===== config.mk =====
export PLATFORM = asap7
export DESIGN_NAME = sleep_wdt_ctrl
export DESIGN_NICKNAME = d
export VERILOG_FILES = /design/src/rtl/sleep_wdt_ctrl.sv
export SDC_FILE = /design/constraint.sdc
export NUM_CORES = 1
export LEC_CHECK = 0
export BUFFER_PORTS_ARGS = -buffer_cell BUFx2_ASAP7_75t_R
export CELL_PAD_IN_SITES_DETAIL_PLACEMENT = 0
export CELL_PAD_IN_SITES_GLOBAL_PLACEMENT = 2
export CORE_AREA = 1.2 1.2 10.1 6.8
export CORNER = WC
export CTS_CLUSTER_SIZE = 14
export DETAILED_ROUTE_END_ITERATION = 12
export DIE_AREA = 0 0 11.3 8
export GPL_TIMING_DRIVEN = 0
export HOLD_SLACK_MARGIN = 2.0
export PLACE_DENSITY = 0.84
export SLEW_MARGIN = 10
export SYNTH_ARGS = -nofsm -noshare
export SYNTH_HDL_FRONTEND = slang
export SYNTH_SLANG_ARGS = --single-unit

===== constraint.sdc =====
# times in ps, capacitances in fF
create_clock -name clk -period 440 [get_ports clk]
set_input_delay 22 -clock clk [delete_from_list [all_inputs] [get_ports clk]]
set_output_delay 22 -clock clk [all_outputs]
set_load 2 [all_outputs]

===== src/rtl/sleep_wdt_ctrl.sv =====
// Sleep / watchdog controller: free-running WDT with optional prescaler, SLEEP/WAKE
// sequencing and a fixed-length core reset pulse. Define SLEEP_WDT_WAKE_PIN_EN to let wakeIn exit SLEEP.
module sleep_wdt_ctrl #(
  parameter int WDT_BASE_WIDTH   = 8,
  parameter int RST_PULSE_CYCLES = 4
) (
  input  logic       clk,
  input  logic       rst,
  input  logic       wdtEnIn,
  input  logic       clrwdtIn,
  input  logic       sleepIn,
  input  logic       wakeIn,
  input  logic       psaIn,
  input  logic [2:0] psIn,
  output logic       coreHalt,
  output logic       wdtResetOut,
  output logic       toFlag,
  output logic       pdFlag,
  output logic [1:0] stateOut
);

  localparam int PULSE_W = (RST_PULSE_CYCLES > 1) ? $clog2(RST_PULSE_CYCLES) : 1;
  localparam logic [PULSE_W-1:0]        PULSE_LAST = PULSE_W'(RST_PULSE_CYCLES - 1);
  localparam logic [PULSE_W-1:0]        PULSE_ONE  = PULSE_W'(1);
  localparam logic [WDT_BASE_WIDTH-1:0] BASE_MAX   = '1;
  localparam logic [WDT_BASE_WIDTH-1:0] BASE_ONE   = WDT_BASE_WIDTH'(1);

  typedef enum logic [1:0] {
    ST_RUN    = 2'b00,
    ST_SLEEP  = 2'b01,
    ST_WAKE   = 2'b10,
    ST_WDTRST = 2'b11
  } state_t;

  state_t                    r_state;
  logic [WDT_BASE_WIDTH-1:0] r_base;
  logic [7:0]                r_presc;
  logic [PULSE_W-1:0]        r_pulse;
  logic                      r_to;
  logic                      r_pd;

  state_t                    w_state_nxt;
  logic [WDT_BASE_WIDTH-1:0] w_base_nxt;
  logic [WDT_BASE_WIDTH-1:0] w_base_adv;
  logic [7:0]                w_presc_nxt;
  logic [7:0]                w_presc_adv;
  logic [PULSE_W-1:0]        w_pulse_nxt;
  logic                      w_to_nxt;
  logic                      w_pd_nxt;
  logic                      w_counting;
  logic                      w_base_tick;
  logic                      w_timeout;
  logic                      w_wake;

  // Prescaler "ratio reached": low psIn bits all ones (psIn=0 always hits).
  function automatic logic f_presc_hit(input logic [7:0] presc, input logic [2:0] ps);
    logic [7:0] mask;
    mask = 8'((9'd1 << ps) - 9'd1);
    return (presc & mask) == mask;
  endfunction

`ifdef SLEEP_WDT_WAKE_PIN_EN
  assign w_wake = wakeIn;
`else
  logic w_unused_wake;
  assign w_unused_wake = wakeIn;
  assign w_wake        = 1'b0;
`endif

  assign w_counting  = wdtEnIn && ((r_state == ST_RUN) || (r_state == ST_SLEEP));
  assign w_base_tick = w_counting && (r_base == BASE_MAX);
  assign w_timeout   = w_base_tick && (!psaIn || f_presc_hit(r_presc, psIn));

  always_comb begin
    w_base_adv  = r_base;
    w_presc_adv = r_presc;
    if (!wdtEnIn) begin
      w_base_adv  = '0;
      w_presc_adv = '0;
    end else if (w_counting) begin
      w_base_adv = r_base + BASE_ONE;
      if (w_base_tick && psaIn) begin
        w_presc_adv = r_presc + 8'd1;
      end
    end
  end

  // Next-state: RUN priority is sleep > clear > timeout; SLEEP priority is timeout > wake.
  always_comb begin
    w_state_nxt = r_state;
    w_base_nxt  = w_base_adv;
    w_presc_nxt = w_presc_adv;
    w_pulse_nxt = r_pulse;
    w_to_nxt    = r_to;
    w_pd_nxt    = r_pd;
    case (r_state)
      ST_RUN: begin
        if (sleepIn) begin
          w_state_nxt = ST_SLEEP;
          w_base_nxt  = '0;
          w_presc_nxt = '0;
          w_to_nxt    = 1'b1;
          w_pd_nxt    = 1'b0;
        end else if (clrwdtIn) begin
          w_base_nxt  = '0;
          w_presc_nxt = '0;
          w_to_nxt    = 1'b1;
          w_pd_nxt    = 1'b1;
        end else if (w_timeout) begin
          w_state_nxt = ST_WDTRST;
          w_base_nxt  = '0;
          w_presc_nxt = '0;
          w_pulse_nxt = '0;
          w_to_nxt    = 1'b0;
        end
      end
      ST_SLEEP: begin
        if (w_timeout) begin
          w_state_nxt = ST_WDTRST;
          w_base_nxt  = '0;
          w_presc_nxt = '0;
          w_pulse_nxt = '0;
          w_to_nxt    = 1'b0;
        end else if (w_wake) begin
          w_state_nxt = ST_WAKE;
          w_to_nxt    = 1'b1;
          w_pd_nxt    = 1'b0;
        end
      end
      ST_WAKE: begin
        w_state_nxt = ST_RUN;
      end
      ST_WDTRST: begin
        w_base_nxt  = '0;
        w_presc_nxt = '0;
        if (r_pulse == PULSE_LAST) begin
          w_state_nxt = ST_RUN;
          w_pulse_nxt = '0;
        end else begin
          w_pulse_nxt = r_pulse + PULSE_ONE;
        end
      end
      default: begin
        w_state_nxt = ST_RUN;
      end
    endcase
  end

  always_ff @(posedge clk) begin
    if (rst) begin
      r_state <= ST_RUN;
      r_base  <= '0;
      r_presc <= '0;
      r_pulse <= '0;
      r_to    <= 1'b1;
      r_pd    <= 1'b1;
    end else begin
      r_state <= w_state_nxt;
      r_base  <= w_base_nxt;
      r_presc <= w_presc_nxt;
      r_pulse <= w_pulse_nxt;
      r_to    <= w_to_nxt;
      r_pd    <= w_pd_nxt;
    end
  end

  assign coreHalt    = (r_state != ST_RUN);
  assign wdtResetOut = (r_state == ST_WDTRST);
  assign toFlag      = r_to;
  assign pdFlag      = r_pd;
  assign stateOut    = r_state;

  a_wake_one_cycle: assert property (@(posedge clk) disable iff (rst)
    (r_state == ST_WAKE) |=> (r_state == ST_RUN));
  a_wdtrst_frozen: assert property (@(posedge clk) disable iff (rst)
    (r_state == ST_WDTRST) |-> (r_base == '0 && r_presc == '0));
  a_disabled_clear: assert property (@(posedge clk) disable iff (rst)
    !wdtEnIn |=> (r_base == '0 && r_presc == '0));

endmodule


# Yosys cells after proc, flatten, opt, wreduce, memory -nomap -nowiden
# Cells that the tools add are included.
# Widths: inputs -> output; s select.
[word_totals] ff_bits=22 romBits=0 in_bits=10 latch_bits=0 word_cells=66 out_inout_bits=6 ramBits=0 memories=0
[op_classes] bitwise=1 div=0 addsub=4 muxes=29 shift=1 multipliers=0 n_lt_le_gt_ge=0 n_eq_ne=10 reduce_logical=15
[op_table] operator="$mux 8" n=11
[op_table] operator="$pmux 8 s3" n=2
[op_table] operator="$add 8x1->8 const B" n=2
[op_table] operator="$mux 2" n=8
[op_table] operator="$and 8x8->8" n=1
[op_table] operator="$eq 8x8->1" n=1
[op_table] operator="$eq 8x8->1 const B" n=1
[op_table] operator="$pmux 2 s4" n=1
[op_table] operator="$shl 1x3->8 const A" n=1
[op_table] operator="$sub 8x1->8 const B" n=1
[op_table] operator="$eq 2x2->1 const B" n=3
[op_table] operator="$pmux 2 s3" n=1
[op_table] operator="$reduce_bool 2->1" n=3
[op_table] operator="$mux 1" n=5
[op_table] operator="$logic_and 1x1->1" n=4
[op_table] operator="$ne 2x2->1 const B" n=2
[op_table] operator="$reduce_and 2->1" n=2
[op_table] operator="$ne 3x3->1 const B" n=1
[op_table] operator="$reduce_and 3->1" n=1
[op_table] operator="$reduce_bool 3->1" n=1
[op_table] operator="$add 2x1->2 const B" n=1
[op_table] operator="$eq 2x1->1 const B" n=1
[op_table] operator="$logic_not 2->1" n=1
[op_table] operator="$logic_or 1x1->1" n=2
[op_table] operator="3 further kinds" n=3

# Depth between registers and ports, before layout
# Gate-level depths: netlist of the first run.
[depth] ltp_word=12 mapped_depth=6 depth_no_buf=5

# Worst setup path after synthesis of the first run
# No wires, ideal clock.
[synth_timing] kind="register -> register" from="register r_base[3]" to="register r_presc[2]" synth_period_minus_slack_ps=452.3 path_stages_with_launch=7 t_required_ps=412.4 slack_ps=-12.3 t_arrival_ps=424.7 cell_sequence="DFFHQNx1 -> OR4x1 -> OR5x1 -> BUFx3 -> OR4x1 -> XOR2x2 -> AND2x4"
[synth_via] elab_chain_len=10 elab_cells_between_ends=11
[synth_lines] element="from (decl)" line="36" rtl="logic [WDT_BASE_WIDTH-1:0] r_base;"
[synth_lines] element="from (signal assigned)" line="159" rtl="r_base <= w_base_nxt;"
[synth_lines] element="$eq 8x8->1 (*)" line="71" rtl="assign w_base_tick = w_counting && (r_base == BASE_MAX);"
[synth_lines] element="$logic_and 1x1->1 (*)" line="71"
[synth_lines] element="$logic_and 1x1->1" line="82" rtl="if (w_base_tick && psaIn) begin"
[synth_lines] element="$mux 8" line="82"
[synth_lines] element="$mux 8" line="80" rtl="end else if (w_counting) begin"
[synth_lines] element="$mux 8" line="77" rtl="if (!wdtEnIn) begin"
[synth_lines] element="$mux 8" line="109, 118"
[synth_lines] element="$mux 8" line="104" rtl="end else if (clrwdtIn) begin"
[synth_lines] element="$mux 8" line="98" rtl="if (sleepIn) begin"
[synth_lines] element="$pmux 8 s3 (*)" line="96" rtl="case (r_state)"
[synth_lines] element="to (signal assigned)" line="160" rtl="r_presc <= w_presc_nxt;"
[synth_lines] element="to (decl)" line="37" rtl="logic [7:0] r_presc;"
# Every way passes the cells marked *; elsewhere a longest branch is shown, timed or not.
# A chain may end at the register's enable or synchronous reset.

# Worst setup path after layout of the first run
[layout_timing] from="register r_state[1] (netlist: stateOut[1])" to="register r_pulse[0]"
[layout_via] elab_chain_len=9 elab_cells_between_ends=15
[layout_lines] element="from (decl)" line="35" rtl="state_t r_state;"
[layout_lines] element="from (signal assigned)" line="158" rtl="r_state <= w_state_nxt;"
[layout_lines] element="$eq 2x1->1 / $logic_not 2->1 (equally long branches)" line="70, 96"
[layout_lines] element="$logic_or 1x1->1" line="70" rtl="assign w_counting = wdtEnIn && ((r_state == ST_RUN) || (r_state == ST_SLEEP));"
[layout_lines] element="$logic_and 1x1->1" line="70"
[layout_lines] element="$logic_and 1x1->1" line="71"
[layout_lines] element="$logic_and 1x1->1" line="72" rtl="assign w_timeout = w_base_tick && (!psaIn || f_presc_hit(r_presc, psIn));"
[layout_lines] element="$mux 2 (3 in a row)"
[layout_lines] element="$pmux 2 s3" line="96"
[layout_lines] element="to (signal assigned)" line="161" rtl="r_pulse <= w_pulse_nxt;"
[layout_lines] element="to (decl)" line="38" rtl="logic [PULSE_W-1:0] r_pulse;"
# Several ways; a longest one is shown, not always the timed one. The select of a mux whose other input is x is not followed.

==> results.cfg, run 1 <==
[die]
start_util_pct = 31.9
ioPinCount = 16
coreArea_um2 = 47.8
dieHeight_um = 8
die_area_um2 = 90.4
fp.dieW_um = 11.3
rows = 20

[worst_setup_path]
r2r_start = stateOut[1]
critPathTopFamily = simple AND/OR/NAND/NOR gates
crit_top_cell = OR4x1
crit_path_end_kind = flip-flop
worstPathCellList = NAND2x2, OR4x1, OR4x1, OA21x2, OA211x2, BUFx2
critPathLaunchType = flip-flop
critPathLaunch = stateOut[1]
arrival_ps = 509
cpMaxStageDelayCell = DFFHQNx1
critical_path_buf_inv_count = 1
cp_max_fo = 6
slowest_delay_ps = 116
worstSetupPathType = reg2reg
crit_required_ps = 521

[grt]
grt_pass1_wl_um = 429
grt_overflow = 0
grtUsageTotal_pct = 3.55
grt_pass1_vias = 1056
grt_max_degree = 14

[cts]
cts_made_buffers = 3
clk_path_buf_depth = 2
cts_sinks = 21
cts_root_buf = BUFx2
insertion_delay_ps = 72
cts_tree = built
htree_levels = 1
path_clk_slew_ps = 60

[synthesis]
synth_cells = 118
ys_top_cells_by_area = DFFHQNx1 40%, NAND2x1 7.5%, OA21x2 6.7%
yosys.area.top_type = DFFHQNx1
synth_nets = 128
ys_seq_elements = 21
synthDistinctLibCells = 23
syn_area_um2 = 15.2
synth.yosys.seq_area_share_pct = 40.2
avgSynthCellArea_um2 = 0.129
yosysWarnings = 1
synth_top_area_share_pct = 40.2

[timing]
max_freq_mhz = 2340
drv_slew = 0
clock_skew_ps = 8.94
finalCritPeriodShare_pct = 97.1
worstMarginPinSlew_ps = 81.9
hold_violations = 0
maxSlewHeadroom_pct = 74.4
setup_viol = 0
period_needed_ps = 427

[route]
dr.first_iter.drc_count = 70
num_vias = 1133
wl_m3_um = 113
first_pass_iters = 2
wl_m4_um = 19
drtAntennaViolNets = 0
drt-total-wl_um = 268
via_per_inst = 6.03
drc = 0
wirelength_m2_um = 120
wire_per_inst_um = 1.43

[power]
leakagePower_uw = 0.239
power_density_nw_per_um2 = 4230
ir_worst_vdd_mv = 1.40

[cells_and_area]
mostFrequentLayoutCells = 31 x BUFx2, 21 x DFFHQNx1, 12 x NAND2x1
fin_nets = 159
drive_gt1_share_pct = 45.3
area_growth_pct = 23.4
final_common_cell = BUFx2
fin_cells = 188
diodes = 0
utilization_pct = 39.3

[min_path]
min_from = sleepIn
hold_path.class = in2reg

[place]
dpl.hpwl_um = 190
io_buffers = 14
dp_cells = 172
gp_congestion = 0.544

[run]
maxCapViolCount = 0

[run_status]
status = completed
[worst min-delay path, delay by kind of cell]
kind | cells | cell delay, ps
buffers and inverters | 1 | 24
AO/OA/AOI/OAI | 2 | 64
[where the power goes]
part / switching, µW / internal (µW)
logic: 3.94 / 3.84
registers: 0.349 / 44.6
clock network: 13.8 / 13.0
total: 18.0 / 61.4
[Yosys cell counts]
cell and number:
OR2x2 6, OAI21x1 5, OR3x1 9, NOR2x1 1, OR4x1 6, INVx1 10, AND2x2 4, NAND2x1 13
BUFx3 1, XOR2x2 3, DFFHQNx1 21, BUFx2 3, OR5x1 2, AND3x1 9, OAI22x1 1, AO221x1 1
AO21x1 2, OA21x2 10, AND3x2 2, OA211x2 5, AO32x1 1, AND4x1 1, AND2x4 2
[stage by stage]
stage               TNS [ps]  power, µW  hold slack [ps]  instance area (µm²)  worst slack (ps)
detailed placement      -110       54.2             70.4                 17.4             -25.4
finish                     0       79.7             6.85                 18.8              12.7
CTS                        0       79.9             4.12                 18.6              2.95
global placement        -115       54.1             70.5                 17.4             -25.1
global route          -0.295       82.0             5.24                 18.8            -0.295
floorplan              -17.3       51.7             45.3                 15.2             -9.04
[cell type report]
class / instances / area [µm²]
tap: 40 / 1.17
clock buffer: 4 / 0.423
fill: 249 / 29.0
sequential: 21 / 6.12
inverter: 10 / 0.437
buffer: 2 / 0.146
multi-input combinational: 84 / 8.53
timing repair buffer: 27 / 1.98
[final timing paths]
kind                            cells after the start  slack (ps)    endpoint
worst max-delay path                                6          13  r_pulse[0]
worst min-delay path                                3           7      pdFlag
worst max register to register                      6          13  r_pulse[0]
worst min register to register                      1          76      pdFlag
[kinds of logic after synthesis]
family,Yosys count,synth area share (%)
buffers and inverters,14,4.88
XOR/XNOR,3,3.16
AO/OA/AOI/OAI,25,18.2
flip-flops,21,40.2
AND/OR/NAND/NOR,55,33.6
[what timing repair did]
item                                   4_1_cts  5_1_grt
gates cloned                                 0        1
setup endpoints to repair                   11        6
setup buffers                                8        2
hold buffers                                 3        0
gates resized for setup                      0        2
endpoints found under the hold margin        4        0
pin swaps                                    1        5
[flip-flops by register name, indices dropped and copies added (netlist names)]
signal	count
r_base	8
r_presc	7
r_pulse	2
stateOut	2
pdFlag	1
toFlag	1
[routing by layer]
metal / track usage, % / part of all wire (%)
M2: 8.50 / 45
M3: 5.83 / 42
M4: 1.93 / 7.1
M5: 1.33 / 5.2
M6: 0 / 0
M7: 0 / 0
Note: power is estimated with default switching activity, not from simulation.
==> run 2, diff against run 1 <==
GPL_TIMING_DRIVEN = unset   (was 0)
==> run 2 against run 1 <==
Worst hold slack got worse by 2.6 ps. Highest routed layer unchanged. Critical endpoint is now r_presc[2]. Clock-buffer cell count is the same. Utilization is 1.0 points lower. Combinational power down 3.3%.
==> results.cfg, run 2 (synthesized netlist as in run 1, its figures left out) <==
[run_status]
status = completed

[cells_and_area]
fin_nets = 155
utilization_pct = 38.3
drive_gt1_share_pct = 43.1
final_common_cell = BUFx2
mostFrequentLayoutCells = 28 x BUFx2, 21 x DFFHQNx1, 13 x NAND2x1
largest_reg_flops = 8
nFillCells = 235
area_growth_pct = 20.2
diodes = 0
regMostFlops = r_base
reg.largest.list = r_base x8, r_presc x7

[timing]
setup_viol = 0
maxSlewHeadroom_pct = 74.7
max_freq_mhz = 2310
finalCritPeriodShare_pct = 98.3
clock_skew_ps = 7.11
drv_slew = 0
timing.hold.ws_ps = 4.25
period_needed_ps = 433
hold_violations = 0
worstMarginPinSlew_ps = 81.1
rsz0062_at_grt = true

[route]
drc = 0
via_per_inst = 6.12
wire_per_inst_um = 1.41
dr.first_iter.drc_count = 27
drtAntennaViolNets = 0
num_vias = 1126
first_pass_iters = 2
drt-total-wl_um = 259

[power]
leakagePower_uw = 0.228
power_uw = 73.1
ir_worst_vdd_mv = 1.40
power_density_nw_per_um2 = 3990

[grt]
grt_pass1_wl_um = 453
grt_pass1_vias = 1105
grtUsageTotal_pct = 3.78
grt_overflow = 0
grt_max_degree = 14

[worst_setup_path]
r2r_end = r_presc[2]
r2r_cells = 5
crit_required_ps = 492
critPathLaunch = r_base[3]
slowest_delay_ps = 95
crit_path_end_kind = flip-flop
cpMaxStageDelayCell = OR5x1
r2r_start = r_base[3]
arrival_ps = 485
ff2ff_setup_slack_ps = 7
worstSetupPathType = reg2reg
cp_max_fo = 4
crit_top_cell = OR4x1
crit_end = r_presc[2]
critPathLaunchType = flip-flop
worstPathCellList = OR4x1, OR5x1, OR4x1, XOR2x2, AND2x4

[die]
die_area_um2 = 90.4
start_util_pct = 31.9
ioPinCount = 16
coreArea_um2 = 47.8
dieHeight_um = 8
rows = 20
fp.dieW_um = 11.3

[cts]
htree_levels = 1
clk_path_buf_depth = 2
path_clk_slew_ps = 56
cts_sinks = 21
post-cts-setup-buffers = 0
cts_made_buffers = 3
cts_tree = built
insertion_delay_ps = 70
cts_root_buf = BUFx2

[run]
maxCapViolCount = 0

[min_path]
hold_path.class = in2reg

[place]
dpl.hpwl_um = 207
gp_congestion = 0.562
io_buffers = 14
-- run 2: critical path: cells and delay by family, from the launching register on --
kind	cells	cell delay (ps)
AND/OR/NAND/NOR	4	268
flip-flops	1	89
XOR/XNOR	1	57
-- run 2: area by class of cell --
type	count	area, µm²	area share [%]
sequential	21	6.12	33.4
clock buffer	4	0.292	1.59
multi-input combinational	83	8.37	45.7
tap	40	1.17	6.37
inverter	10	0.437	2.39
timing repair buffer	26	1.92	10.5
-- run 2: how the worst min path moves through the flow --
stage	cells past startpoint	slack [ps]	end	from
3_5_place_dp	2	72	toFlag	rst
2_1_floorplan	1	45	toFlag	rst
3_3_place_gp	2	71	toFlag	rst
5_1_grt	3	3	r_base[7]	wdtEnIn
4_1_cts	3	3	pdFlag	clrwdtIn
6_report	3	4	r_base[7]	wdtEnIn
-- run 2: what timing repair did --
item                                    in CTS  in global routing
endpoints found under the setup margin       0                  3
hold buffers                                 2                  1
hold endpoints to repair                     3                  1
resized for setup                            0                  2
-- run 2: report_power, final --
group | switching, µW | total, µW | internal (µW)
registers | 0.363 | 45.0 | 44.5
logic | 3.82 | 7.70 | 3.71
clock network | 13.2 | 20.5 | 7.22
total | 17.4 | 73.1 | 55.5
-- run 2: per-stage QoR --
stage	setup TNS [ps]	setup slack, ps	instance area, µm²	instances
after floorplan	-17.3	-9.04	15.2	118
final	0	7.46	18.3	184
after detailed placement	0	16.3	17.8	177
after global routing	-2.26	-1.66	18.3	184
after CTS	0	8.52	18.2	183
after global placement	0	18.9	17.8	177
-- run 2: layer usage --
layer,GRT usage (%),up-vias,routed length (µm)
M6,0,0,0
M1,-,466,-
M3,6.37,48,109
M2,8.97,599,115
M4,1.84,13,19
M5,1.56,0,14
M7,0,-,0
==> run 3, diff against run 2 <==
ABC_AREA = 1   (was unset)
CORE_AREA = 1.2 1.2 10.9 7.3   (was 1.2 1.2 10.1 6.8)
DIE_AREA = 0 0 12.1 8.5   (was 0 0 11.3 8)
==> run 3 against run 2 <==
Non-clock buffer count down 3. Clock-buffer cell count is the same. Largest cell class unchanged. Sequential cell count stayed put. Via count grew 7.5%. Area after synthesis grew 21%. Sequential share of layout area shrank 4.9 points. Design area increased by 17%. Clock skew down 1.4 ps. Critical path type unchanged. Critical path depth rose by 3.
==> results.cfg, run 3 <==
[die]
die_area_um2 = 103
ioPinCount = 16
dieHeight_um = 8.50
start_util_pct = 32.3
fp.dieW_um = 12.1
coreArea_um2 = 57.1
rows = 22

[cts]
cts_root_buf = BUFx2
insertion_delay_ps = 69
cts_tree = built
htree_levels = 1
cts_sinks = 21
path_clk_slew_ps = 55
clk_path_buf_depth = 2
cts_made_buffers = 3
post-cts-setup-buffers = 0

[route]
drc = 0
drt-total-wl_um = 281
wl_m4_um = 22
via_per_inst = 5.65
first_pass_iters = 2
wire_per_inst_um = 1.31
dr.first_iter.drc_count = 10
wirelength_m2_um = 130
drtAntennaViolNets = 0
num_vias = 1210
wl_m3_um = 121

[cells_and_area]
reg.largest.list = r_base x8, r_presc x7
regMostFlops = r_base
area_growth_pct = 16.2
final_common_cell = INVx1
drive_gt1_share_pct = 30.6
nFillCells = 284
fin_nets = 181
largest_reg_flops = 8
mostFrequentLayoutCells = 31 x INVx1, 26 x BUFx2, 21 x DFFHQNx1
diodes = 0

[timing]
hold_violations = 0
clock_skew_ps = 5.74
setup_viol = 0
setup-tns-final_ps = 0
max_freq_mhz = 2490
rsz0062_at_grt = false
finalWorstSetupSlack_ps = 38.7
drv_slew = 0
finalCritPeriodShare_pct = 91.2
period_needed_ps = 401
maxSlewHeadroom_pct = 72.0
worstMarginPinSlew_ps = 89.5
timing.hold.ws_ps = 2.80

[synthesis]
async_flop_share_pct = 0
avgSynthCellArea_um2 = 0.127
ys_top_cells_by_area = DFFHQNx1 33%, AOI21x1 9.5%, AND3x4 7.7%
ys_seq_elements = 21
ys.flop_type = DFFHQNx1
synth_comb_area_leader = simple AND/OR/NAND/NOR gates
synth_nets = 155
synth_compound_area_share_pct = 20.4
yosysWarnings = 1
synthAdderAreaFrac_pct = 0
ys_top_cells_by_count = 31 x INVx1, 21 x DFFHQNx1, 15 x AOI21x1
syn_area_um2 = 18.4
synth_top_area_share_pct = 33.2
synth_cells = 145
synthSimpleGateAreaFrac_pct = 34.2
synthMostInstantiatedCell = INVx1
synth.yosys.seq_area_share_pct = 33.2
synthDistinctLibCells = 25
synthXorXnorAreaFrac_pct = 2.61
yosys.area.top_type = DFFHQNx1

[worst_setup_path]
critPathLaunchType = flip-flop
cp_max_fo = 7
crit_top_cell = NOR2x2
critical_path_buf_inv_count = 2
arrival_ps = 452
crit_path_end_kind = flip-flop
slowest_delay_ps = 117
worstPathCellList = AND2x4, NAND3x2, NOR2x2, INVx4, NOR2x2, NOR2x2, BUFx6f, AND3x4
crit_required_ps = 491
worstSetupPathType = reg2reg
cpMaxStageDelayCell = DFFHQNx1
critPathTopFamily = simple AND/OR/NAND/NOR gates
ff2ff_setup_slack_ps = 39

[grt]
grt_overflow = 0
grt_max_degree = 12
grtUsageTotal_pct = 3.74
grt_pass1_wl_um = 499
grt_pass1_vias = 1206

[power]
power_density_nw_per_um2 = 3510
power_uw = 75.2
ir_worst_vdd_mv = 1.50
leakagePower_uw = 0.251

[place]
gp_congestion = 0.520
io_buffers = 14
dpl.hpwl_um = 241
dpl_worst_slack_ps = 44.6

[run]
maxCapViolCount = 0

[run_status]
status = completed

[min_path]
hold_path.class = in2reg
## run 3: changes by cell type after synthesis, sizes merged, moves of 6 or more
| cell | previous run | this run |
|---|---|---|
| INV | 10 | 32 |
| AOI21 | 0 | 15 |
| OR2 | 6 | 0 |
| NOR2 | 1 | 16 |
| OA21 | 10 | 0 |
| AO21 | 2 | 9 |
## run 3: what timing repair did
item,4_1_cts,5_1_grt
hold buffers,3,0
resized for setup,0,0
hold endpoints to repair,4,0
## run 3: per-layer routing
metal | up-vias | GRT usage, % | part of all wire (%)
M6 | 0 | 0 | 0
M7 | - | 0 | 0
M2 | 653 | 8.40 | 46
M4 | 8 | 2.22 | 7.8
M3 | 42 | 6.86 | 43
M1 | 507 | - | -
M5 | 0 | 0.682 | 2.5
## run 3: layout make-up
class / count / area (µm²) / area share [%]
inverters: 32 / 1.44 / 6.73
repair buffers: 23 / 1.75 / 8.16
clock buffers: 4 / 0.292 / 1.36
well taps: 44 / 1.28 / 5.99
multi-input cells: 90 / 10.5 / 49.2
flip-flops and latches: 21 / 6.12 / 28.6
## run 3: path summary, 6_finish.rpt
check / start / to / cells after the start
worst min-delay path: wdtEnIn / r_base[7] / 4
worst max-delay path: stateOut[1] / r_base[3] / 8
worst max register to register: stateOut[1] / r_base[3] / 8
worst min register to register: r_presc[6] / r_presc[6] / 1
## run 3: worst reg2reg max path: cells and delay by family (launching register included)
family	cells	stage delay, ps
buffers and inverters	2	58
AND/OR/NAND/NOR	6	208
flip-flops	1	117
## run 3: through the flow
step | instance area [µm²] | utilization, % | std cells
after global routing | 21.4 | 37.5 | 214
after global placement | 20.9 | 36.6 | 207
after floorplan | 18.4 | - | 145
after CTS | 21.4 | 37.5 | 214
final | 21.4 | 37.5 | 214
after detailed placement | 20.9 | 36.6 | 207
## run 3: cells by family (layout without fill, tap and decap cells)
family	count (synthesis)	after routing
AND/OR/NAND/NOR	53	53
flip-flops	21	21
AO/OA/AOI/OAI	34	34
XOR/XNOR	3	3
buffers and inverters	34	59
## run 3: where the power goes
part	internal, µW	total [µW]	switching [µW]
registers	44.6	45.2	0.538
clock network	7.22	20.4	13.2
logic	4.02	9.58	5.37
total	55.8	75.2	19.1
